Note: the PDK is modified. The flow below ran on IHP SG13G2 with a modified .lib file, in which the cells' delays, pin capacitances and power were randomly rescaled. The results are therefore not those of the original IHP SG13G2. The other PDK files (.lef, .gds, wire RC) are unchanged.

## src/rtl/p251_vec_addsub_ctrl_if.sv

```systemverilog
// Bus bundle between the p251 vector add/sub sequencer, its operand/result memories and the add/sub unit.
// Defining P251_CTRL_BUSY_ERR_EN adds the sticky o_err flag.
interface p251_vec_addsub_ctrl_if #(
    parameter int unsigned ADDR_W = 6
);
    logic              i_start;
    logic              i_add_sub;
    logic [ADDR_W:0]   i_len;
    logic              o_busy;
    logic              o_done;
    logic              o_rd_en;
    logic [ADDR_W-1:0] o_rd_addr;
    logic [7:0]        i_a_data;
    logic [7:0]        i_b_data;
    logic [7:0]        o_op1;
    logic [7:0]        o_op2;
    logic              o_add_sub;
    logic              o_op_start;
    logic              i_op_done;
    logic [7:0]        i_op_out;
    logic              o_wr_en;
    logic [ADDR_W-1:0] o_wr_addr;
    logic [7:0]        o_wr_data;
`ifdef P251_CTRL_BUSY_ERR_EN
    logic              o_err;
`endif

    modport master (
`ifdef P251_CTRL_BUSY_ERR_EN
        output o_err,
`endif
        input  i_start, i_add_sub, i_len, i_a_data, i_b_data, i_op_done, i_op_out,
        output o_busy, o_done, o_rd_en, o_rd_addr, o_op1, o_op2, o_add_sub, o_op_start,
        output o_wr_en, o_wr_addr, o_wr_data
    );

    modport slave (
`ifdef P251_CTRL_BUSY_ERR_EN
        input  o_err,
`endif
        output i_start, i_add_sub, i_len, i_a_data, i_b_data, i_op_done, i_op_out,
        input  o_busy, o_done, o_rd_en, o_rd_addr, o_op1, o_op2, o_add_sub, o_op_start,
        input  o_wr_en, o_wr_addr, o_wr_data
    );
endinterface

```

## src/rtl/p251_vec_addsub_ctrl.sv

```systemverilog
// Streams r[i] = (a[i] +/- b[i]) mod 251 through one shared p251 add/sub unit, one pair per cycle.
// Optional feature macro: P251_CTRL_BUSY_ERR_EN (sticky o_err, oversize lengths rejected).
module p251_vec_addsub_ctrl #(
    parameter int unsigned N_ELEM = 64,
    parameter int unsigned ADDR_W = 6
) (
    input  logic                  i_clk,
    input  logic                  i_rst,
    p251_vec_addsub_ctrl_if.master bus
);
    localparam int unsigned      LEN_W   = ADDR_W + 1;
    localparam logic [LEN_W-1:0] LEN_MAX = LEN_W'(N_ELEM);

    typedef enum logic [1:0] {IDLE, ISSUE, DRAIN, DONE} state_t;

    state_t           state_q, state_d;
    logic [LEN_W-1:0] len_q, len_d;
    logic [LEN_W-1:0] rd_cnt_q, rd_cnt_d;
    logic [LEN_W-1:0] wr_cnt_q, wr_cnt_d;
    logic [LEN_W-1:0] len_in;
    logic             mode_q, mode_d;
    logic             rd_en_q, rd_en_d;
    logic             op_start_q;
    logic             busy_q, busy_d;
    logic             done_q, done_d;
    logic             err_q, err_d;
    logic             len_bad, start_ok, wr_fire;

    // Next-state and next-output logic
    always_comb begin
        state_d  = state_q;
        len_d    = len_q;
        mode_d   = mode_q;
        rd_cnt_d = rd_cnt_q;
        wr_cnt_d = wr_cnt_q;
        rd_en_d  = 1'b0;
        busy_d   = busy_q;
        done_d   = 1'b0;
        err_d    = err_q;
        len_bad  = bus.i_len > LEN_MAX;
        len_in   = len_bad ? LEN_MAX : bus.i_len;
`ifdef P251_CTRL_BUSY_ERR_EN
        start_ok = bus.i_start && !len_bad;
        if (bus.i_start && ((state_q != IDLE) || len_bad)) err_d = 1'b1;
`else
        start_ok = bus.i_start;
`endif
        wr_fire  = bus.i_op_done && ((state_q == ISSUE) || (state_q == DRAIN)) && (wr_cnt_q < len_q);
        if (wr_fire) wr_cnt_d = wr_cnt_q + LEN_W'(1);

        unique case (state_q)
            IDLE: begin
                if (start_ok) begin
                    len_d    = len_in;
                    mode_d   = bus.i_add_sub;
                    rd_cnt_d = '0;
                    wr_cnt_d = '0;
                    busy_d   = 1'b1;
                    if (len_in == '0) begin
                        state_d = DONE;
                    end else begin
                        state_d = ISSUE;
                        rd_en_d = 1'b1;
                    end
                end
            end
            ISSUE: begin
                if (rd_cnt_q == len_q - LEN_W'(1)) begin
                    state_d = DRAIN;
                end else begin
                    rd_cnt_d = rd_cnt_q + LEN_W'(1);
                    rd_en_d  = 1'b1;
                end
            end
            DRAIN: begin
                if (wr_cnt_d == len_q) begin
                    state_d = DONE;
                    busy_d  = 1'b0;
                    done_d  = 1'b1;
                end
            end
            DONE: begin
                // An empty run spends DONE still busy, so its pulse lands one cycle later
                state_d = IDLE;
                busy_d  = 1'b0;
                done_d  = (len_q == '0);
            end
        endcase
    end

    // State and output registers
    always_ff @(posedge i_clk) begin
        if (i_rst) begin
            state_q    <= IDLE;
            len_q      <= '0;
            mode_q     <= 1'b0;
            rd_cnt_q   <= '0;
            wr_cnt_q   <= '0;
            rd_en_q    <= 1'b0;
            op_start_q <= 1'b0;
            busy_q     <= 1'b0;
            done_q     <= 1'b0;
            err_q      <= 1'b0;
        end else begin
            state_q    <= state_d;
            len_q      <= len_d;
            mode_q     <= mode_d;
            rd_cnt_q   <= rd_cnt_d;
            wr_cnt_q   <= wr_cnt_d;
            rd_en_q    <= rd_en_d;
            op_start_q <= rd_en_q;
            busy_q     <= busy_d;
            done_q     <= done_d;
            err_q      <= err_d;
        end
    end

    // Memory data arrives the cycle after the read, aligned with op_start
    assign bus.o_busy     = busy_q;
    assign bus.o_done     = done_q;
    assign bus.o_rd_en    = rd_en_q;
    assign bus.o_rd_addr  = rd_cnt_q[ADDR_W-1:0];
    assign bus.o_op_start = op_start_q;
    assign bus.o_op1      = op_start_q ? bus.i_a_data : 8'd0;
    assign bus.o_op2      = op_start_q ? bus.i_b_data : 8'd0;
    assign bus.o_add_sub  = mode_q;
    assign bus.o_wr_en    = wr_fire;
    assign bus.o_wr_addr  = wr_cnt_q[ADDR_W-1:0];
    assign bus.o_wr_data  = wr_fire ? bus.i_op_out : 8'd0;
`ifdef P251_CTRL_BUSY_ERR_EN
    assign bus.o_err      = err_q;
`else
    logic unused_err;
    assign unused_err = err_q ^ err_d;
`endif
endmodule
```

## src/flat_wrapper.sv

```systemverilog
// flat-port wrapper written by rule: the top's interface ports become plain ports
module p251_vec_addsub_ctrl_flat 
#(
    parameter int unsigned N_ELEM = 64,
    parameter int unsigned ADDR_W = 6
)
  (i_clk, i_rst, bus_i_start, bus_i_add_sub, bus_i_len, bus_i_a_data, bus_i_b_data, bus_i_op_done, bus_i_op_out, bus_o_busy, bus_o_done, bus_o_rd_en, bus_o_rd_addr, bus_o_op1, bus_o_op2, bus_o_add_sub, bus_o_op_start, bus_o_wr_en, bus_o_wr_addr, bus_o_wr_data);
  p251_vec_addsub_ctrl_if #(.ADDR_W(ADDR_W)) bus_i ();
  input  logic i_clk;
  input  logic i_rst;
  input wire logic [$bits(bus_i.i_start)-1:0] bus_i_start;
  input wire logic [$bits(bus_i.i_add_sub)-1:0] bus_i_add_sub;
  input wire logic [$bits(bus_i.i_len)-1:0] bus_i_len;
  input wire logic [$bits(bus_i.i_a_data)-1:0] bus_i_a_data;
  input wire logic [$bits(bus_i.i_b_data)-1:0] bus_i_b_data;
  input wire logic [$bits(bus_i.i_op_done)-1:0] bus_i_op_done;
  input wire logic [$bits(bus_i.i_op_out)-1:0] bus_i_op_out;
  output wire logic [$bits(bus_i.o_busy)-1:0] bus_o_busy;
  output wire logic [$bits(bus_i.o_done)-1:0] bus_o_done;
  output wire logic [$bits(bus_i.o_rd_en)-1:0] bus_o_rd_en;
  output wire logic [$bits(bus_i.o_rd_addr)-1:0] bus_o_rd_addr;
  output wire logic [$bits(bus_i.o_op1)-1:0] bus_o_op1;
  output wire logic [$bits(bus_i.o_op2)-1:0] bus_o_op2;
  output wire logic [$bits(bus_i.o_add_sub)-1:0] bus_o_add_sub;
  output wire logic [$bits(bus_i.o_op_start)-1:0] bus_o_op_start;
  output wire logic [$bits(bus_i.o_wr_en)-1:0] bus_o_wr_en;
  output wire logic [$bits(bus_i.o_wr_addr)-1:0] bus_o_wr_addr;
  output wire logic [$bits(bus_i.o_wr_data)-1:0] bus_o_wr_data;
  assign bus_i.i_start = bus_i_start;
  assign bus_i.i_add_sub = bus_i_add_sub;
  assign bus_i.i_len = bus_i_len;
  assign bus_i.i_a_data = bus_i_a_data;
  assign bus_i.i_b_data = bus_i_b_data;
  assign bus_i.i_op_done = bus_i_op_done;
  assign bus_i.i_op_out = bus_i_op_out;
  assign bus_o_busy = bus_i.o_busy;
  assign bus_o_done = bus_i.o_done;
  assign bus_o_rd_en = bus_i.o_rd_en;
  assign bus_o_rd_addr = bus_i.o_rd_addr;
  assign bus_o_op1 = bus_i.o_op1;
  assign bus_o_op2 = bus_i.o_op2;
  assign bus_o_add_sub = bus_i.o_add_sub;
  assign bus_o_op_start = bus_i.o_op_start;
  assign bus_o_wr_en = bus_i.o_wr_en;
  assign bus_o_wr_addr = bus_i.o_wr_addr;
  assign bus_o_wr_data = bus_i.o_wr_data;
  p251_vec_addsub_ctrl #(.N_ELEM(N_ELEM), .ADDR_W(ADDR_W)) u_core (.i_clk(i_clk), .i_rst(i_rst), .bus(bus_i));
endmodule
```

## config.mk

```make
export PLATFORM = ihp-sg13g2
export DESIGN_NAME = p251_vec_addsub_ctrl_flat
export DESIGN_NICKNAME = d
export VERILOG_FILES = /design/src/rtl/p251_vec_addsub_ctrl_if.sv /design/src/rtl/p251_vec_addsub_ctrl.sv /design/src/flat_wrapper.sv
export SDC_FILE = /design/constraint.sdc
export NUM_CORES = 1
export LEC_CHECK = 0
export BUFFER_PORTS_ARGS = -buffer_cell sg13g2_buf_2
export CORE_MARGIN = 20
export CORE_UTILIZATION = 45
export DETAILED_ROUTE_END_ITERATION = 8
export LIB_FILES = /design/modified/sg13g2_stdcell_typ_1p20V_25C.lib
export PLACE_DENSITY = 0.72
export SLEW_MARGIN = 20
export SYNTH_ARGS = -nofsm -noshare
export SYNTH_HDL_FRONTEND = slang
export SYNTH_SLANG_ARGS = --single-unit
```

## constraint.sdc

```tcl
create_clock -name i_clk -period 4.2 [get_ports i_clk]
set_clock_uncertainty 0.2 [all_clocks]
set_input_delay 1.26 -clock i_clk [delete_from_list [all_inputs] [get_ports i_clk]]
set_output_delay 1.26 -clock i_clk [all_outputs]
set_load 0.02 [all_outputs]
```

## ihp-sg13g2_excerpts/config.mk

```make
# Some lines of ihp-sg13g2/config.mk
# A value set with ?= is a default, which the design's own settings replace.
export DONT_USE_CELLS += \
sg13g2_lgcp_1 \
sg13g2_sighold \
sg13g2_slgcp_1 \
sg13g2_dfrbp_2
export CORE_MARGIN ?= 17.5
export PLACE_DENSITY ?= 0.65
export MIN_ROUTING_LAYER    ?= Metal2
export MAX_ROUTING_LAYER    ?= Metal5
```

## ihp-sg13g2_excerpts/tech.lef

```lef
# Some lines of ihp-sg13g2/lef/sg13g2_tech.lef
LAYER Metal2
  TYPE ROUTING ;
  DIRECTION VERTICAL ;
  PITCH 0.48 ;
  WIDTH 0.20 ;
END Metal2
LAYER Metal3
  TYPE ROUTING ;
  DIRECTION HORIZONTAL ;
  PITCH 0.42 ;
  WIDTH 0.20 ;
END Metal3
LAYER Metal4
  TYPE ROUTING ;
  DIRECTION VERTICAL ;
  PITCH 0.48 ;
  WIDTH 0.20 ;
END Metal4
LAYER Metal5
  TYPE ROUTING ;
  DIRECTION HORIZONTAL ;
  PITCH 0.42 ;
  WIDTH 0.20 ;
END Metal5
# Some lines of ihp-sg13g2/lef/sg13g2_stdcell.lef
SITE CoreSite
  CLASS CORE ;
  SIZE 0.48 BY 3.78 ;
END CoreSite
```

## ihp-sg13g2_excerpts/setRC.tcl

```tcl
# Some lines of ihp-sg13g2/setRC.tcl
# kohm/um and pF/um, for estimates until the routed wires are extracted.
set_layer_rc -layer Metal2 -resistance 2.53519E-03 -capacitance 1.69121E-04
set_layer_rc -layer Metal3 -resistance 1.54329E-03 -capacitance 1.82832E-04
set_layer_rc -layer Metal4 -resistance 6.31424E-04 -capacitance 1.66454E-04
set_layer_rc -layer Metal5 -resistance 6.84051E-04 -capacitance 8.57431E-05
set_wire_rc -signal -resistance 2.07259E-03 -capacitance 1.73072E-04
set_wire_rc -clock -resistance 2.48603E-03 -capacitance 1.44812E-04
```

## ihp-sg13g2_excerpts/modified/cells.lib

```liberty
/* Modified .lib (not the original IHP SG13G2 values) */
/* An excerpt, not the whole library; the values are the modified ones that the flow read. It holds,
   for a selection of cell families, the type with the most total area after synthesis of the first
   run. It also covers part of the worst setup path after layout of the first run. Delay tables are
   given for some arcs of that path, cut to the rows and columns near its slews and loads. Of an
   arc's conditions, only those that set its delay on the path are kept. Further tables are
   examples, with their first few index points only. Everything else is left out. */
/* /design/modified/sg13g2_stdcell_typ_1p20V_25C.lib (modified) */
library (sg13g2_stdcell_typ_1p20V_25C) {
  delay_model : table_lookup;
  capacitive_load_unit (1,pf);
  leakage_power_unit : "1pW";
  time_unit : "1ns";
  voltage_unit : "1V";
  nom_voltage : 1.2;
  power_lut_template (POWER_7x7ds1) {
    variable_1 : input_transition_time;
    variable_2 : total_output_net_capacitance;
  }
  lu_table_template (TIMING_DELAY_7x7ds1) {
    variable_1 : input_net_transition;
    variable_2 : total_output_net_capacitance;
  }
  power_lut_template (passive_POWER_7x1ds1) {
    variable_1 : input_transition_time;
  }
  cell (sg13g2_a22oi_1) {
    area : 10.8486;
    cell_leakage_power : 88.8736;
    pin (Y) {
      direction : "output";
      function : "!((A1*A2)+(B1*B2))";
      timing () {
        related_pin : "B1";
        timing_sense : negative_unate;
        timing_type : combinational;
        when : "(A1 * !A2)";
        cell_rise (TIMING_DELAY_7x7ds1) {
          index_1 ("0.0186, 0.0966");
          index_2 ("0.001, 0.0234");
          values ( \
            "0.109463, 0.363427", \
            "0.16818, 0.432436" \
          );
        }
      }
    }
    pin (A1) {
      direction : "input";
      capacitance : 0.00251392;
    }
    pin (A2) {
      direction : "input";
      capacitance : 0.00250751;
    }
    pin (B1) {
      direction : "input";
      capacitance : 0.00246067;
    }
    pin (B2) {
      direction : "input";
      capacitance : 0.00244247;
    }
  }
  cell (sg13g2_and2_1) {
    area : 9.072;
    cell_leakage_power : 60.5484;
    pin (X) {
      direction : "output";
      function : "(A*B)";
      timing () {
        related_pin : "A";
        timing_sense : positive_unate;
        timing_type : combinational;
        cell_rise (TIMING_DELAY_7x7ds1) {
          index_1 ("0.0186, 0.0966, 0.174");
          index_2 ("0.001, 0.0234, 0.039");
          values ( \
            "0.105413, 0.21478, 0.284268", \
            "0.156595, 0.26751, 0.336876", \
            "0.190181, 0.30241, 0.372136" \
          );
        }
      }
      internal_power () {
        related_pin : "B";
        rise_power (POWER_7x7ds1) {
          index_1 ("0.0186, 0.0966, 0.174");
          index_2 ("0.001, 0.0234, 0.039");
          values ( \
            "0.00889983, 0.00935822, 0.00936089", \
            "0.00861905, 0.00902938, 0.0091391", \
            "0.0085679, 0.00890995, 0.00894954" \
          );
        }
      }
    }
    pin (A) {
      direction : "input";
      capacitance : 0.00277139;
    }
    pin (B) {
      direction : "input";
      capacitance : 0.00276437;
    }
  }
  cell (sg13g2_buf_1) {
    area : 7.2576;
    cell_leakage_power : 67.2934;
    pin (X) {
      direction : "output";
      function : "A";
    }
    pin (A) {
      direction : "input";
      capacitance : 0.00264817;
    }
  }
  cell (sg13g2_buf_8) {
    area : 23.5872;
    pin (X) {
      direction : "output";
      function : "A";
      timing () {
        related_pin : "A";
        timing_sense : positive_unate;
        timing_type : combinational;
        cell_rise (TIMING_DELAY_7x7ds1) {
          index_1 ("0.0186, 0.0966, 0.174");
          index_2 ("0.001, 0.1872, 0.312");
          values ( \
            "0.0877165, 0.202076, 0.270947", \
            "0.147075, 0.263281, 0.331918", \
            "0.185693, 0.304982, 0.373472" \
          );
        }
      }
    }
    pin (A) {
      direction : "input";
      capacitance : 0.010022;
    }
  }
  cell (sg13g2_dfrbpq_1) {
    area : 48.9888;
    cell_leakage_power : 239.943;
    pin (Q) {
      direction : "output";
      function : "IQ";
      timing () {
        related_pin : "CLK";
        timing_sense : non_unate;
        timing_type : rising_edge;
        cell_rise (TIMING_DELAY_7x7ds1) {
          index_1 ("0.0186, 0.0966, 0.174");
          index_2 ("0.001, 0.0234");
          values ( \
            "0.192264, 0.272514", \
            "0.238476, 0.319433", \
            "0.270049, 0.350857" \
          );
        }
      }
    }
    pin (CLK) {
      direction : "input";
      capacitance : 0.00293586;
      internal_power () {
        rise_power (passive_POWER_7x1ds1) {
          index_1 ("0.0186, 0.0966");
          values ( \
            "0.013919, 0.0134322" \
          );
        }
      }
    }
    pin (D) {
      direction : "input";
      capacitance : 0.0015048;
    }
    pin (RESET_B) {
      direction : "input";
      capacitance : 0.00539186;
    }
    ff (IQ,IQN) {
      clear : "RESET_B'";
      clocked_on : "CLK";
      next_state : "D";
    }
  }
  cell (sg13g2_inv_1) {
    area : 5.4432;
    cell_leakage_power : 27.7214;
    pin (Y) {
      direction : "output";
      function : "!(A)";
      timing () {
        related_pin : "A";
        timing_sense : negative_unate;
        timing_type : combinational;
        cell_rise (TIMING_DELAY_7x7ds1) {
          index_1 ("0.0186, 0.0966");
          index_2 ("0.001, 0.0234, 0.039");
          values ( \
            "0.0396899, 0.163851, 0.247304", \
            "0.0768785, 0.245841, 0.33262" \
          );
        }
      }
    }
    pin (A) {
      direction : "input";
      capacitance : 0.00263805;
    }
  }
  cell (sg13g2_mux2_1) {
    area : 18.144;
    cell_leakage_power : 105.926;
    pin (X) {
      direction : "output";
      function : "(!S*A0)+(S*A1)";
      timing () {
        related_pin : "A0";
        timing_sense : positive_unate;
        timing_type : combinational;
        cell_rise (TIMING_DELAY_7x7ds1) {
          index_1 ("0.0186, 0.0966");
          index_2 ("0.001, 0.0234");
          values ( \
            "0.128308, 0.243", \
            "0.185985, 0.301217" \
          );
        }
      }
    }
    pin (A0) {
      direction : "input";
      capacitance : 0.00247469;
    }
    pin (A1) {
      direction : "input";
      capacitance : 0.0025673;
    }
    pin (S) {
      direction : "input";
      capacitance : 0.00449478;
    }
  }
  cell (sg13g2_nand2_1) {
    area : 7.2576;
    cell_leakage_power : 49.5598;
    pin (Y) {
      direction : "output";
      function : "!(A*B)";
    }
    pin (A) {
      direction : "input";
      capacitance : 0.00323224;
    }
    pin (B) {
      direction : "input";
      capacitance : 0.00333549;
    }
  }
  cell (sg13g2_nand2_2) {
    area : 10.8864;
    pin (Y) {
      direction : "output";
      function : "!(A*B)";
      timing () {
        related_pin : "B";
        timing_sense : negative_unate;
        timing_type : combinational;
        cell_fall (TIMING_DELAY_7x7ds1) {
          index_1 ("0.0186, 0.0966, 0.174, 0.3294");
          index_2 ("0.001, 0.0468");
          values ( \
            "0.0509805, 0.202441", \
            "0.0871804, 0.258633", \
            "0.107504, 0.306589", \
            "0.132905, 0.385322" \
          );
        }
      }
    }
    pin (A) {
      direction : "input";
      capacitance : 0.00626261;
    }
    pin (B) {
      direction : "input";
      capacitance : 0.00639871;
    }
  }
  cell (sg13g2_nor2_1) {
    area : 7.2576;
    cell_leakage_power : 41.4618;
    pin (Y) {
      direction : "output";
      function : "!(A+B)";
      timing () {
        related_pin : "A";
        timing_sense : negative_unate;
        timing_type : combinational;
        cell_rise (TIMING_DELAY_7x7ds1) {
          index_1 ("0.0186, 0.0966");
          index_2 ("0.001, 0.0234, 0.039");
          values ( \
            "0.0486596, 0.200584, 0.304727", \
            "0.0761083, 0.236686, 0.34118" \
          );
        }
      }
      internal_power () {
        related_pin : "B";
        rise_power (POWER_7x7ds1) {
          index_1 ("0.0186, 0.0966");
          index_2 ("0.001, 0.0234, 0.039");
          values ( \
            "0.00234026, 0.00277798, 0.00278061", \
            "0.00225287, 0.00251261, 0.00254983" \
          );
        }
      }
    }
    pin (A) {
      direction : "input";
      capacitance : 0.0026758;
    }
    pin (B) {
      direction : "input";
      capacitance : 0.00256877;
    }
  }
  cell (sg13g2_o21ai_1) {
    area : 9.072;
    cell_leakage_power : 56.988;
    pin (Y) {
      direction : "output";
      function : "!((A1+A2)*B1)";
      timing () {
        related_pin : "B1";
        timing_sense : negative_unate;
        timing_type : combinational;
        when : "(!A1 * A2)";
        cell_fall (TIMING_DELAY_7x7ds1) {
          index_1 ("0.0186, 0.0966");
          index_2 ("0.001, 0.0234");
          values ( \
            "0.0396923, 0.163047", \
            "0.0667143, 0.214376" \
          );
        }
      }
    }
    pin (A1) {
      direction : "input";
      capacitance : 0.00384357;
    }
    pin (A2) {
      direction : "input";
      capacitance : 0.00380828;
    }
    pin (B1) {
      direction : "input";
      capacitance : 0.00365898;
    }
  }
  cell (sg13g2_or3_1) {
    area : 12.7008;
    cell_leakage_power : 45.1115;
    pin (X) {
      direction : "output";
      function : "(A+B+C)";
      timing () {
        related_pin : "A";
        timing_sense : positive_unate;
        timing_type : combinational;
        cell_rise (TIMING_DELAY_7x7ds1) {
          index_1 ("0.0186, 0.0966");
          index_2 ("0.001, 0.0234, 0.039");
          values ( \
            "0.0936068, 0.191686, 0.255065", \
            "0.152891, 0.251542, 0.314863" \
          );
        }
      }
    }
    pin (A) {
      direction : "input";
      capacitance : 0.0022051;
    }
    pin (B) {
      direction : "input";
      capacitance : 0.00214849;
    }
    pin (C) {
      direction : "input";
      capacitance : 0.00204262;
    }
  }
  cell (sg13g2_tiehi) {
    area : 7.2576;
    cell_leakage_power : 27.2911;
    pin (L_HI) {
      direction : "output";
      function : "1";
    }
  }
  cell (sg13g2_xnor2_1) {
    area : 14.5152;
    cell_leakage_power : 68.1684;
    pin (Y) {
      direction : "output";
      function : "!(A^B)";
      timing () {
        related_pin : "A";
        timing_sense : non_unate;
        timing_type : combinational;
        cell_rise (TIMING_DELAY_7x7ds1) {
          index_1 ("0.0186, 0.0966");
          index_2 ("0.001, 0.0234");
          values ( \
            "0.0750666, 0.257253", \
            "0.113074, 0.301645" \
          );
        }
      }
    }
    pin (A) {
      direction : "input";
      capacitance : 0.00522826;
    }
    pin (B) {
      direction : "input";
      capacitance : 0.00473213;
    }
  }
}
```

(results with the modified .lib)
# Word-level counts from Yosys, hierarchy flattened
# Index checks and enable logic that the tools add are counted.
[word_totals]
inputBits = 36
reg_bits = 28
memories = 0
romBits = 0
mem_bits_rw = 0
latch_bits = 0
[op_classes]
reduce_logical = 12
n_addsub = 3
n_mul = 0
n_bitwise = 0
n_mux = 24
n_lt_le_gt_ge = 2
div = 0
n_eq_ne = 9
n_shift = 0
[op_table]
columns = ["cell", "n"]
rows = [
  ["$mux 7", 6],
  ["$mux 8", 3],
  ["$add 7x1->7 const B", 2],
  ["$eq 7x7->1", 2],
  ["$logic_not 7->1", 2],
  ["$pmux 7 s2", 1],
  ["$reduce_and 3->1", 3],
  ["$mux 2", 4],
  ["$ne 2x2->1 const B", 4],
  ["$pmux 2 s4", 1],
  ["$gt 7x7->1 const B", 1],
  ["$lt 7x7->1", 1],
  ["$sub 7x1->7 const B", 1],
  ["$mux 1", 6],
  ["$eq 2x2->1 const B", 2],
  ["$pmux 1 s2", 2],
  ["$pmux 1 s3", 1],
  ["$reduce_bool 3->1", 1],
  ["$eq 2x1->1 const B", 1],
  ["$logic_and 1x1->1", 2],
  ["$logic_not 2->1", 1],
  ["$reduce_and 2->1", 1],
  ["$reduce_bool 2->1", 1],
  ["$logic_or 1x1->1", 1],
]

# Longest topological paths before layout
# Gate-level depths: netlist of the first run.
[logic_depth]
word_depth = 8
depth_mapped = 11

# Worst setup path after synthesis of the first run
# No wires, ideal clock.
[synth_timing]
path_type = "input to output"
from = "input bus_i_op_done"
to = "output bus_o_wr_data[0]"
path_slack_ps = -51
arrival_ps = 2791
stages = 7
n_path_buf = 2
path_cell_list = "o21ai_1 > a21oi_1 > nand2_1 > a22oi_1 > buf_1 > buf_1 > and2_1"
[synth_between]
elab_chain_cells = 3
[synth_lines]
columns = ["element", "line_no", "source"]
rows = [
  ["start: declaration", "flat_wrapper.sv:16", "input wire logic [$bits(bus_i.i_op_done)-1:0] bus_i_op_done;"],
  ["$logic_and 1x1->1 (2 in a row)", "p251_vec_addsub_ctrl.sv:48", "wr_fire = bus.i_op_done && ((state_q == ISSUE) || (state_q == DRAIN)) && (wr_cnt_q < len_q);"],
  ["named net bus_o_wr_en", "flat_wrapper.sv:26", "output wire logic [$bits(bus_i.o_wr_en)-1:0] bus_o_wr_en;"],
  ["$mux 8", "p251_vec_addsub_ctrl.sv:129", "assign bus.o_wr_data = wr_fire ? bus.i_op_out : 8'd0;"],
  ["end: declaration", "flat_wrapper.sv:28", "output wire logic [$bits(bus_i.o_wr_data)-1:0] bus_o_wr_data;"],
]
# The timed path passes the listed nets, and every way through them passes these cells.

# Worst setup path in the final report of the first run
[layout_timing]
from = "input bus_i_op_done"
to = "output bus_o_wr_data[2]"
[layout_between]
elab_chain_cells = 3
[layout_lines]
columns = ["element", "line_no"]
rows = [
  ["$logic_and 1x1->1 (2 in a row)", "p251_vec_addsub_ctrl.sv:48"],
  ["$mux 8", "p251_vec_addsub_ctrl.sv:129"],
]
# Every way passes these cells.

# Use of the excerpt's cells after synthesis of the first run
[synth_cells_by_type]
columns = ["cell_type", "n", "area_um2"]
rows = [
  ["dfrbpq_1", 28, 1371.7],
  ["and2_1", 34, 308.4],
  ["nor2_1", 30, 217.7],
  ["xnor2_1", 15, 217.7],
  ["o21ai_1", 17, 154.2],
  ["buf_1", 17, 123.4],
  ["nand2_1", 14, 101.6],
  ["a22oi_1", 9, 97.6],
  ["inv_1", 17, 92.5],
  ["mux2_1", 4, 72.6],
  ["or3_1", 2, 25.4],
  ["nand2_2", 2, 21.8],
  ["tiehi", 1, 7.3],
  ["types not in the excerpt (21)", 78, 874.5],
  ["total", 268, 3686.5],
]

# Slew, load and delay along the final worst setup path of the first run
# Extracted parasitics: loads include the wires, and delays are computed at the effective capacitance, not at the whole load.
[layout_path_start]
path_type = "input to output"
input_arrival_ns = 1.2600
[layout_path_arcs]
columns = ["cell_type", "arc", "edges", "wire_delay_in_ns", "in_slew_ns", "fanout", "load_pF", "cell_delay_ns", "t_out_ns"]
rows = [
  ["buf_8", "A -> X", "rise -> rise", 0.0002, 0.0004, 1, 0.0065, 0.0772, 1.3374],
  ["o21ai_1", "B1 -> Y", "rise -> fall", 0.0001, 0.0252, 2, 0.0143, 0.1164, 1.4539],
  ["a21oi_2", "B1 -> Y", "fall -> rise", 0.0002, 0.1470, 1, 0.0101, 0.2062, 1.6603],
  ["nand2_2", "B -> Y", "rise -> fall", 0.0001, 0.1623, 2, 0.0095, 0.1405, 1.8009],
  ["a22oi_1", "B1 -> Y", "fall -> rise", 0.0001, 0.0946, 3, 0.0141, 0.3212, 2.1222],
  ["buf_2", "A -> X", "rise -> rise", 0.0002, 0.2990, 4, 0.0152, 0.2662, 2.3885],
  ["and2_1", "A -> X", "rise -> rise", 0.0002, 0.0802, 1, 0.0131, 0.2057, 2.5943],
  ["buf_8", "A -> X", "rise -> rise", 0.0002, 0.1036, 1, 0.0252, 0.1656, 2.7601],
]
[layout_path_end]
arrival_ns = 2.7605
t_required_ns = 2.7400
path_slack_ns = -0.0205

(results with the modified .lib)
==> flow_summary.json, run 1 <==
{
  "status": "complete, but fails checks",
  "violations": "negative setup slack",
  "drc": 0,
  "finalSetupViolCount": 1,
  "clk_latency_ns": 0.34,
  "ff2ff_path_depth": 12,
  "hold_depth": 1,
  "drtPass1Iterations": 4,
  "pwr-share-seq_pct": 71.4,
  "routed.top_layer": "Metal4",
  "yosys.area.top_type_share_pct": 37.2,
  "ys_ff_latch": 28,
  "instances_no_fill": 375,
  "num_tap_cells": 0,
  "root_buffer": "buf_4",
  "rsz0062_at_grt": "true",
  "dp_cells": 366,
  "swShare_pct": 17.2,
  "clockBufferDepth": 2,
  "pwr-share-clk_pct": 15.2,
  "worstSetupEndpointType": "output pin",
  "synth_area_mm2": 0.00369,
  "wl_metal3_mm": 2.95,
  "critPathArrivalTime_ns": 2.76,
  "antenna_found_initial": 0,
  "metal4_length_um": 142,
  "fin_crit_sh_pct": 100,
  "drtAntennaViolNets": 0,
  "dpl-instance-area_mm2": 0.00453,
  "cts_buffers": 5,
  "drive_gt1_share_pct": 25.9,
  "nNetsFinal": 413,
  "slew_violations": 0,
  "gp_congestion": 0.527,
  "max_freq_mhz": 237,
  "fin_util_pct": 59.7,
  "insertedDiodeCount": 0,
  "worst-r2r-setup-slack_ns": 0.54,
  "yosys_most_used_dff": "dfrbpq_1",
  "die_area_mm2": 0.0170,
  "path_max_fanout": 4,
  "num_rows": 23,
  "p_per_area_mw_per_mm2": 140,
  "vias": 1983,
  "yosysTopAreaCell": "dfrbpq_1",
  "io_pins": 78,
  "avgSynthCellArea_um2": 13.8,
  "hp-class": "register to register",
  "cts_sinks": 28,
  "vdd_drop_max_mv": 1.44,
  "area_delta_synth_final_pct": 27.0,
  "routed_wl_mm": 8.09,
  "combPwrFrac_pct": 13.4,
  "grt_pass1_wl_mm": 12.5,
  "core_area_mm2": 0.00785,
  "grt_max_degree": 9,
  "seq_area_frac_synth_pct": 37.2,
  "cts_tree": "built",
  "track_usage_pct": 6.46,
  "crit_type": "primary input to output pin",
  "netlist_top_cells_area": "dfrbpq_1, and2_1, nor2_1",
  "required_ns": 2.74,
  "grt.overflow.total": 0,
  "hold_viol": 0,
  "initial_core_util_pct": 47.0,
  "drv_cap": 0,
  "fin_crit_ns": 4.22,
  "crit_path_start_kind": "primary input",
  "worstMarginPinSlew_ns": 0.566,
  "maxSlewHeadroom_pct": 77.4,
  "syn_inst": 268,
  "drv_fanout": 0,
  "fin_ws_ns": -0.0205,
  "final_design_area_no_fill_mm2": 0.00468,
  "die_h_um": 131,
  "ys_warn_count": 1,
  "port_buffers": 77,
  "clk_pin_slew_ns": 0.08,
  "metal2_length_mm": 5.00,
  "fillers": 461,
  "drt_iter0_markers": 131,
  "place_ws_ns": -0.104,
  "p_int_uw": 541,
  "htree_levels": 2,
  "p_switching_uw": 112,
  "wl_per_cell_um": 21.6,
  "die_w_um": 131,
  "via_per_inst": 5.29,
  "p_leak_nw": 105,
  "grt_pass1_vias": 1997,
  "synth_cell_types": 34,
  "cts.hold.buffers_added": 0,
  "dpl.hpwl_mm": 6.58
}
-- cell families after synthesis --
logic type	share of synthesized area, %
DFF	37.2
buffers and inverters	6.60
AOI/OAI and AO/OA	13.9
muxes	1.97
and+or+nand+nor	32.2
other	0.197
xor gates and xnor gates	7.87
-- what timing repair did --
item | CTS | global route
pin swaps | 2 | 6
gates resized for setup | 2 | 5
hold endpoints to repair | 0 | 0
cloned | 0 | 0
endpoints found under the setup margin | 7 | 8
setup buffers | 2 | 2
-- layout by cell type (no fill, tap or decap), types with 4 or more instances in the layout --
cell,instances
a21o_1,5
a21oi_1,8
a221oi_1,6
a22oi_1,9
and2_1,34
buf_1,16
buf_2,77
buf_4,5
dfrbpq_1,28
inv_1,17
mux2_1,4
nand2_1,13
nand2b_1,7
nand3_1,5
nor2_1,30
nor2b_1,13
nor3_1,4
o21ai_1,17
tiehi,28
xnor2_1,15
xor2_1,5
-- power by group through the flow --
stage	combinational, mW	clock [mW]	sequential, mW
global placement	0.0835	0	0.478
floorplan	0.0530	0	0.479
detailed placement	0.0845	0	0.478
finish	0.0877	0.0991	0.467
CTS	0.0854	0.104	0.466
global route	0.0959	0.112	0.466
-- sequential cells by signal (all words and copies together), names as in the netlist --
register	count
u_core.state_q	2
u_core.bus.o_op_start	1
u_core.len_q	7
u_core.bus.o_done	1
u_core.bus.o_add_sub	1
u_core.wr_cnt_q	7
u_core.bus.o_rd_en	1
u_core.rd_cnt_q	7
u_core.bus.o_busy	1
-- worst max-delay path: stages --
cell	delay [ns]
buf_8	0.08
o21ai_1	0.12
a21oi_2	0.21
nand2_2	0.14
a22oi_1	0.32
buf_2	0.27
and2_1	0.21
buf_8	0.17
-- Yosys cell counts (3+ instances only) --
master / instances
inv_1: 17
mux2_1: 4
nand3b_1: 3
a21oi_1: 9
xnor2_1: 15
nand2_1: 14
nand3_1: 5
buf_1: 17
nor4_1: 3
a21o_1: 5
nand4_1: 3
buf_2: 3
nor3_1: 5
xor2_1: 5
nor2b_1: 13
and2_1: 34
nand2b_1: 7
a221oi_1: 6
o21ai_1: 17
dfrbpq_1: 28
nor2_1: 30
a22oi_1: 9
-- area by class of cell --
type                            count  area (um^2)  share of cell area [%]
Timing Repair Buffer               95          862                    18.4
Sequential cell                    28         1370                    29.3
Tie cell                           28          203                    4.34
Multi-Input combinational cell    202         2080                    44.4
Inverter                           17         92.5                    1.98
Clock buffer                        5         72.6                    1.55
-- stage by stage --
stage | setup TNS (ns) | hold WS (ns) | power (mW)
global route | -1.07 | 0.160 | 0.675
global placement | -0.487 | 0.121 | 0.561
CTS | 0 | 0.147 | 0.656
floorplan | 0 | 0.146 | 0.532
finish | -0.0205 | 0.150 | 0.654
detailed placement | -0.659 | 0.120 | 0.562
-- final timing paths --
| path | startpoint | end |
|---|---|---|
| worst max register to register | u_core.wr_cnt_q[1]$_SDFF_PP0_ | u_core.state_q[0]$_SDFFE_PP0P_ |
| worst max-delay path | bus_i_op_done | bus_o_wr_data[2] |
| worst min register to register | u_core.bus.o_rd_en$_SDFF_PP0_ | u_core.bus.o_op_start$_SDFF_PP0_ |
| worst min-delay path | u_core.bus.o_rd_en$_SDFF_PP0_ | u_core.bus.o_op_start$_SDFF_PP0_ |
-- layer usage --
metal   track usage (%)  vias up
Metal1                -     1099
Metal2             18.5      853
Metal3             8.63       31
Metal4           0.0827        0
Metal5                0        -
No activity file was read; power rests on OpenSTA's default activity.
==> run 2, diff against run 1 <==
- RECOVER_POWER: unset -> 25
(results with the modified .lib)
==> flow_summary.json, run 2 (synthesis gave the netlist of run 1 again) <==
{
  "routed_wl_mm": 8.09,
  "insertedDiodeCount": 0,
  "dpl.hpwl_mm": 6.58,
  "slowest_stage": "a22oi_1",
  "maxSlewHeadroom_pct": 77.3,
  "die_h_um": 131,
  "num_tap_cells": 0,
  "gp_congestion": 0.527,
  "grt.overflow.total": 0,
  "cts_tree": "built",
  "vias": 1992,
  "max_freq_mhz": 237,
  "via_per_inst": 5.31,
  "status": "complete, but fails checks",
  "track_usage_pct": 6.46,
  "critPathArrivalTime_ns": 2.76,
  "drc": 0,
  "die_area_mm2": 0.0170,
  "worstMarginPinSlew_ns": 0.568,
  "worstSetupEndpointType": "output pin",
  "clk_pin_slew_ns": 0.08,
  "fin_crit_sh_pct": 100,
  "hold_viol": 0,
  "drt_iter0_markers": 114,
  "crit_chain": "buf_8 > o21ai_1 > a21oi_2 > nand2_2 > a22oi_1 > buf_2 > and2_1 > buf_8",
  "final_common_cell": "buf_2",
  "drv_fanout": 0,
  "rsz0062_at_grt": "true",
  "initial_core_util_pct": 47.0,
  "finalSetupViolCount": 1,
  "fin_ws_ns": -0.0192,
  "cts_sinks": 28,
  "core_area_mm2": 0.00785,
  "crit_type": "primary input to output pin",
  "grt_max_degree": 9,
  "hold_depth": 1,
  "area_delta_synth_final_pct": 26.3,
  "most-common-layout-cells": "buf_2, and2_1, nor2_1, buf_1",
  "drtPass1Iterations": 4,
  "clockBufferDepth": 2,
  "crit_path_start_kind": "primary input",
  "slew_violations": 0,
  "drtAntennaViolNets": 0,
  "fin_util_pct": 59.4,
  "required_ns": 2.74,
  "num_rows": 23,
  "p_leak_nw": 105,
  "cts_buffers": 5,
  "ff2ff_path_depth": 12,
  "htree_levels": 2,
  "clk_latency_ns": 0.34,
  "antenna_found_initial": 0,
  "violations": "negative setup slack",
  "p_per_area_mw_per_mm2": 140,
  "grt_pass1_wl_mm": 12.5,
  "drive_gt1_share_pct": 22.1,
  "vdd_drop_max_mv": 1.44,
  "power.total_uw": 653,
  "drv_cap": 0,
  "grt_pass1_vias": 1997,
  "root_buffer": "buf_4",
  "die_w_um": 131,
  "hp-class": "register to register",
  "reg_top3": "u_core.len_q (7), u_core.rd_cnt_q (7), u_core.wr_cnt_q (7)",
  "crit_path_max_incr_delay_ns": 0.32,
  "nNetsFinal": 413,
  "io_pins": 78,
  "fin_crit_ns": 4.22,
  "port_buffers": 77,
  "dp_cells": 366,
  "wl_per_cell_um": 21.6,
  "path_max_fanout": 4,
  "instances_no_fill": 375,
  "cpMostUsedCell": "buf_8"
}
## run 2: layer usage
layer   wire [um]  GRT usage, %  up-vias
Metal1          -             -     1098
Metal2       5000          18.5      862
Metal3       2940          8.63       32
Metal4        141        0.0827        0
Metal5          0             0        -
## run 2: area by class of cell
cell class | count | area, um^2
clock buffer | 5 | 72.6
fill | 465 | 3190
inverter | 17 | 92.5
multi-input combinational | 202 | 2080
sequential | 28 | 1370
tie | 28 | 203
timing repair buffer | 95 | 836
## run 2: repair_timing
action / in CTS / in global routing
setup buffers: 2 / 2
setup endpoints to repair: 7 / 8
pin swaps: 2 / 6
gates cloned: 0 / 0
hold buffers: 0 / 0
gates resized for setup: 2 / 5
## run 2: per-stage QoR
stage	TNS [ns]	instance area [um^2]	setup WS (ns)	hold WS, ns
floorplan	0	3880	0.0675	0.146
global placement	-0.487	4530	-0.0703	0.121
detailed placement	-0.659	4530	-0.104	0.120
CTS	0	4620	0.0239	0.147
global route	-1.07	4660	-0.181	0.160
finish	-0.0192	4660	-0.0192	0.148
## run 2: final timing paths
path                                                    start                                to  slack [ns]
worst max register to register  u_core.wr_cnt_q[1]$_SDFF_PP0_    u_core.state_q[0]$_SDFFE_PP0P_        0.54
worst max-delay path                            bus_i_op_done                  bus_o_wr_data[2]       -0.02
worst min register to register  u_core.bus.o_rd_en$_SDFF_PP0_  u_core.bus.o_op_start$_SDFF_PP0_        0.15
worst min-delay path            u_core.bus.o_rd_en$_SDFF_PP0_  u_core.bus.o_op_start$_SDFF_PP0_        0.15
## run 2: power by group
group | switching, mW | internal (mW)
sequential | 0.00602 | 0.461
combinational | 0.0467 | 0.0401
clock | 0.0596 | 0.0396
## run 2: critical path, delay by kind of cell
kind | cells | cell delay, ns
AO/OA/AOI/OAI | 3 | 0.65
buffers and inverters | 3 | 0.52
AND/OR/NAND/NOR | 2 | 0.35
==> run 3, diff against run 2 <==
- CORE_MARGIN: 20 -> unset
(results with the modified .lib)
==> flow_summary.json, run 3 (synthesis gave the netlist of run 1 again) <==
{
  "status": "finished clean",
  "rsz0062_at_grt": "true",
  "drt_iter0_markers": 153,
  "grt_pass1_vias": 2018,
  "place_ws_ns": -0.0617,
  "clk_latency_ns": 0.34,
  "fin_ws_ns": 0.00251,
  "antenna_found_initial": 0,
  "finalSetupViolCount": 0,
  "fin_crit_sh_pct": 99.9,
  "crit_path_max_incr_delay_ns": 0.25,
  "crit_chain": "buf_16 > o21ai_1 > a21oi_2 > nand2_2 > a22oi_1 > buf_2 > buf_1 > and2_1 > buf_8",
  "nNetsFinal": 419,
  "track_usage_pct": 7.16,
  "p_leak_nw": 104,
  "fin_setup_tns_ns": 0,
  "whs_ns": 0.150,
  "insertedDiodeCount": 0,
  "cts_sinks": 28,
  "grt_max_degree": 9,
  "grt.overflow.total": 0,
  "drive_gt1_share_pct": 22.3,
  "initial_core_util_pct": 47.0,
  "reg_top3": "u_core.len_q (7), u_core.rd_cnt_q (7), u_core.wr_cnt_q (7)",
  "slowest_stage": "buf_2",
  "fin_util_pct": 60.2,
  "dpl.hpwl_mm": 6.56,
  "drv_fanout": 0,
  "gp_congestion": 0.498,
  "crit_type": "primary input to output pin",
  "clk_pin_slew_ns": 0.08,
  "slew_violations": 0,
  "p_per_area_mw_per_mm2": 138,
  "required_ns": 2.74,
  "routed_wl_mm": 8.19,
  "grt_pass1_wl_mm": 12.7,
  "cts_buffers": 5,
  "wl_per_cell_um": 21.5,
  "critPathArrivalTime_ns": 2.74,
  "crit_path_start_kind": "primary input",
  "num_tap_cells": 0,
  "via_per_inst": 5.27,
  "root_buffer": "buf_4",
  "fillers": 455,
  "die_area_mm2": 0.0158,
  "hp-class": "register to register",
  "maxSlewHeadroom_pct": 77.4,
  "path_buf_inv": 4,
  "most-common-layout-cells": "buf_2, buf_1, and2_1",
  "worstSetupEndpointType": "output pin",
  "core_area_mm2": 0.00785,
  "cts_tree": "built",
  "max_freq_mhz": 238,
  "die_h_um": 126,
  "drtAntennaViolNets": 0,
  "port_buffers": 77,
  "clockBufferDepth": 2,
  "htree_levels": 2,
  "cts.hold.buffers_added": 0,
  "io_pins": 78,
  "vias": 2006,
  "path_max_fanout": 6,
  "drv_cap": 0,
  "hold_viol": 0,
  "final_common_cell": "buf_2",
  "worstMarginPinSlew_ns": 0.567,
  "fin_crit_ns": 4.20,
  "die_w_um": 126,
  "num_rows": 23,
  "area_delta_synth_final_pct": 28.2,
  "drc": 0,
  "path_delay_family": "buffers and inverters",
  "vdd_drop_max_mv": 0.861,
  "drtPass1Iterations": 4
}
## run 3: through the flow
step	cell area, um^2	total power, mW	instances
after floorplan	3880	0.532	295
after global placement	4540	0.561	367
after detailed placement	4540	0.563	367
after CTS	4630	0.655	373
after global routing	4730	0.677	381
final	4730	0.654	381
## run 3: worst paths after layout
kind                                               startpoint                                to  slack, ns  depth (start not counted)
worst max-delay path                            bus_i_op_done                  bus_o_wr_data[2]      0.003                          9
worst min-delay path            u_core.bus.o_rd_en$_SDFF_PP0_  u_core.bus.o_op_start$_SDFF_PP0_       0.15                          1
worst max register to register   u_core.len_q[1]$_SDFFE_PP0P_    u_core.state_q[0]$_SDFFE_PP0P_       0.51                         13
worst min register to register  u_core.bus.o_rd_en$_SDFF_PP0_  u_core.bus.o_op_start$_SDFF_PP0_       0.15                          1
## run 3: what timing repair did
item	4_1_cts	5_1_grt
setup buffers	1	8
cloned	0	0
setup endpoints to repair	4	8
gates resized for setup	2	7
pin swaps	2	8
## run 3: power by group
part / switching, mW / internal [mW]
clock: 0.0581 / 0.0395
combinational: 0.0471 / 0.0416
sequential: 0.00612 / 0.461
## run 3: cell type report
type | instances | area (um^2) | share of cell area, %
Sequential cell | 28 | 1370 | 29.1
Timing Repair Buffer | 101 | 904 | 19.1
Tie cell | 28 | 203 | 4.30
Multi-Input combinational cell | 202 | 2080 | 44.0
Clock buffer | 5 | 72.6 | 1.54
Inverter | 17 | 92.5 | 1.96
## run 3: routing by layer
metal   vias up  track usage (%)  wire length (um)
Metal1     1105                -                 -
Metal3       43             9.91              2980
Metal2      858             20.0              5000
Metal5        -                0                 0
Metal4        0                0               209
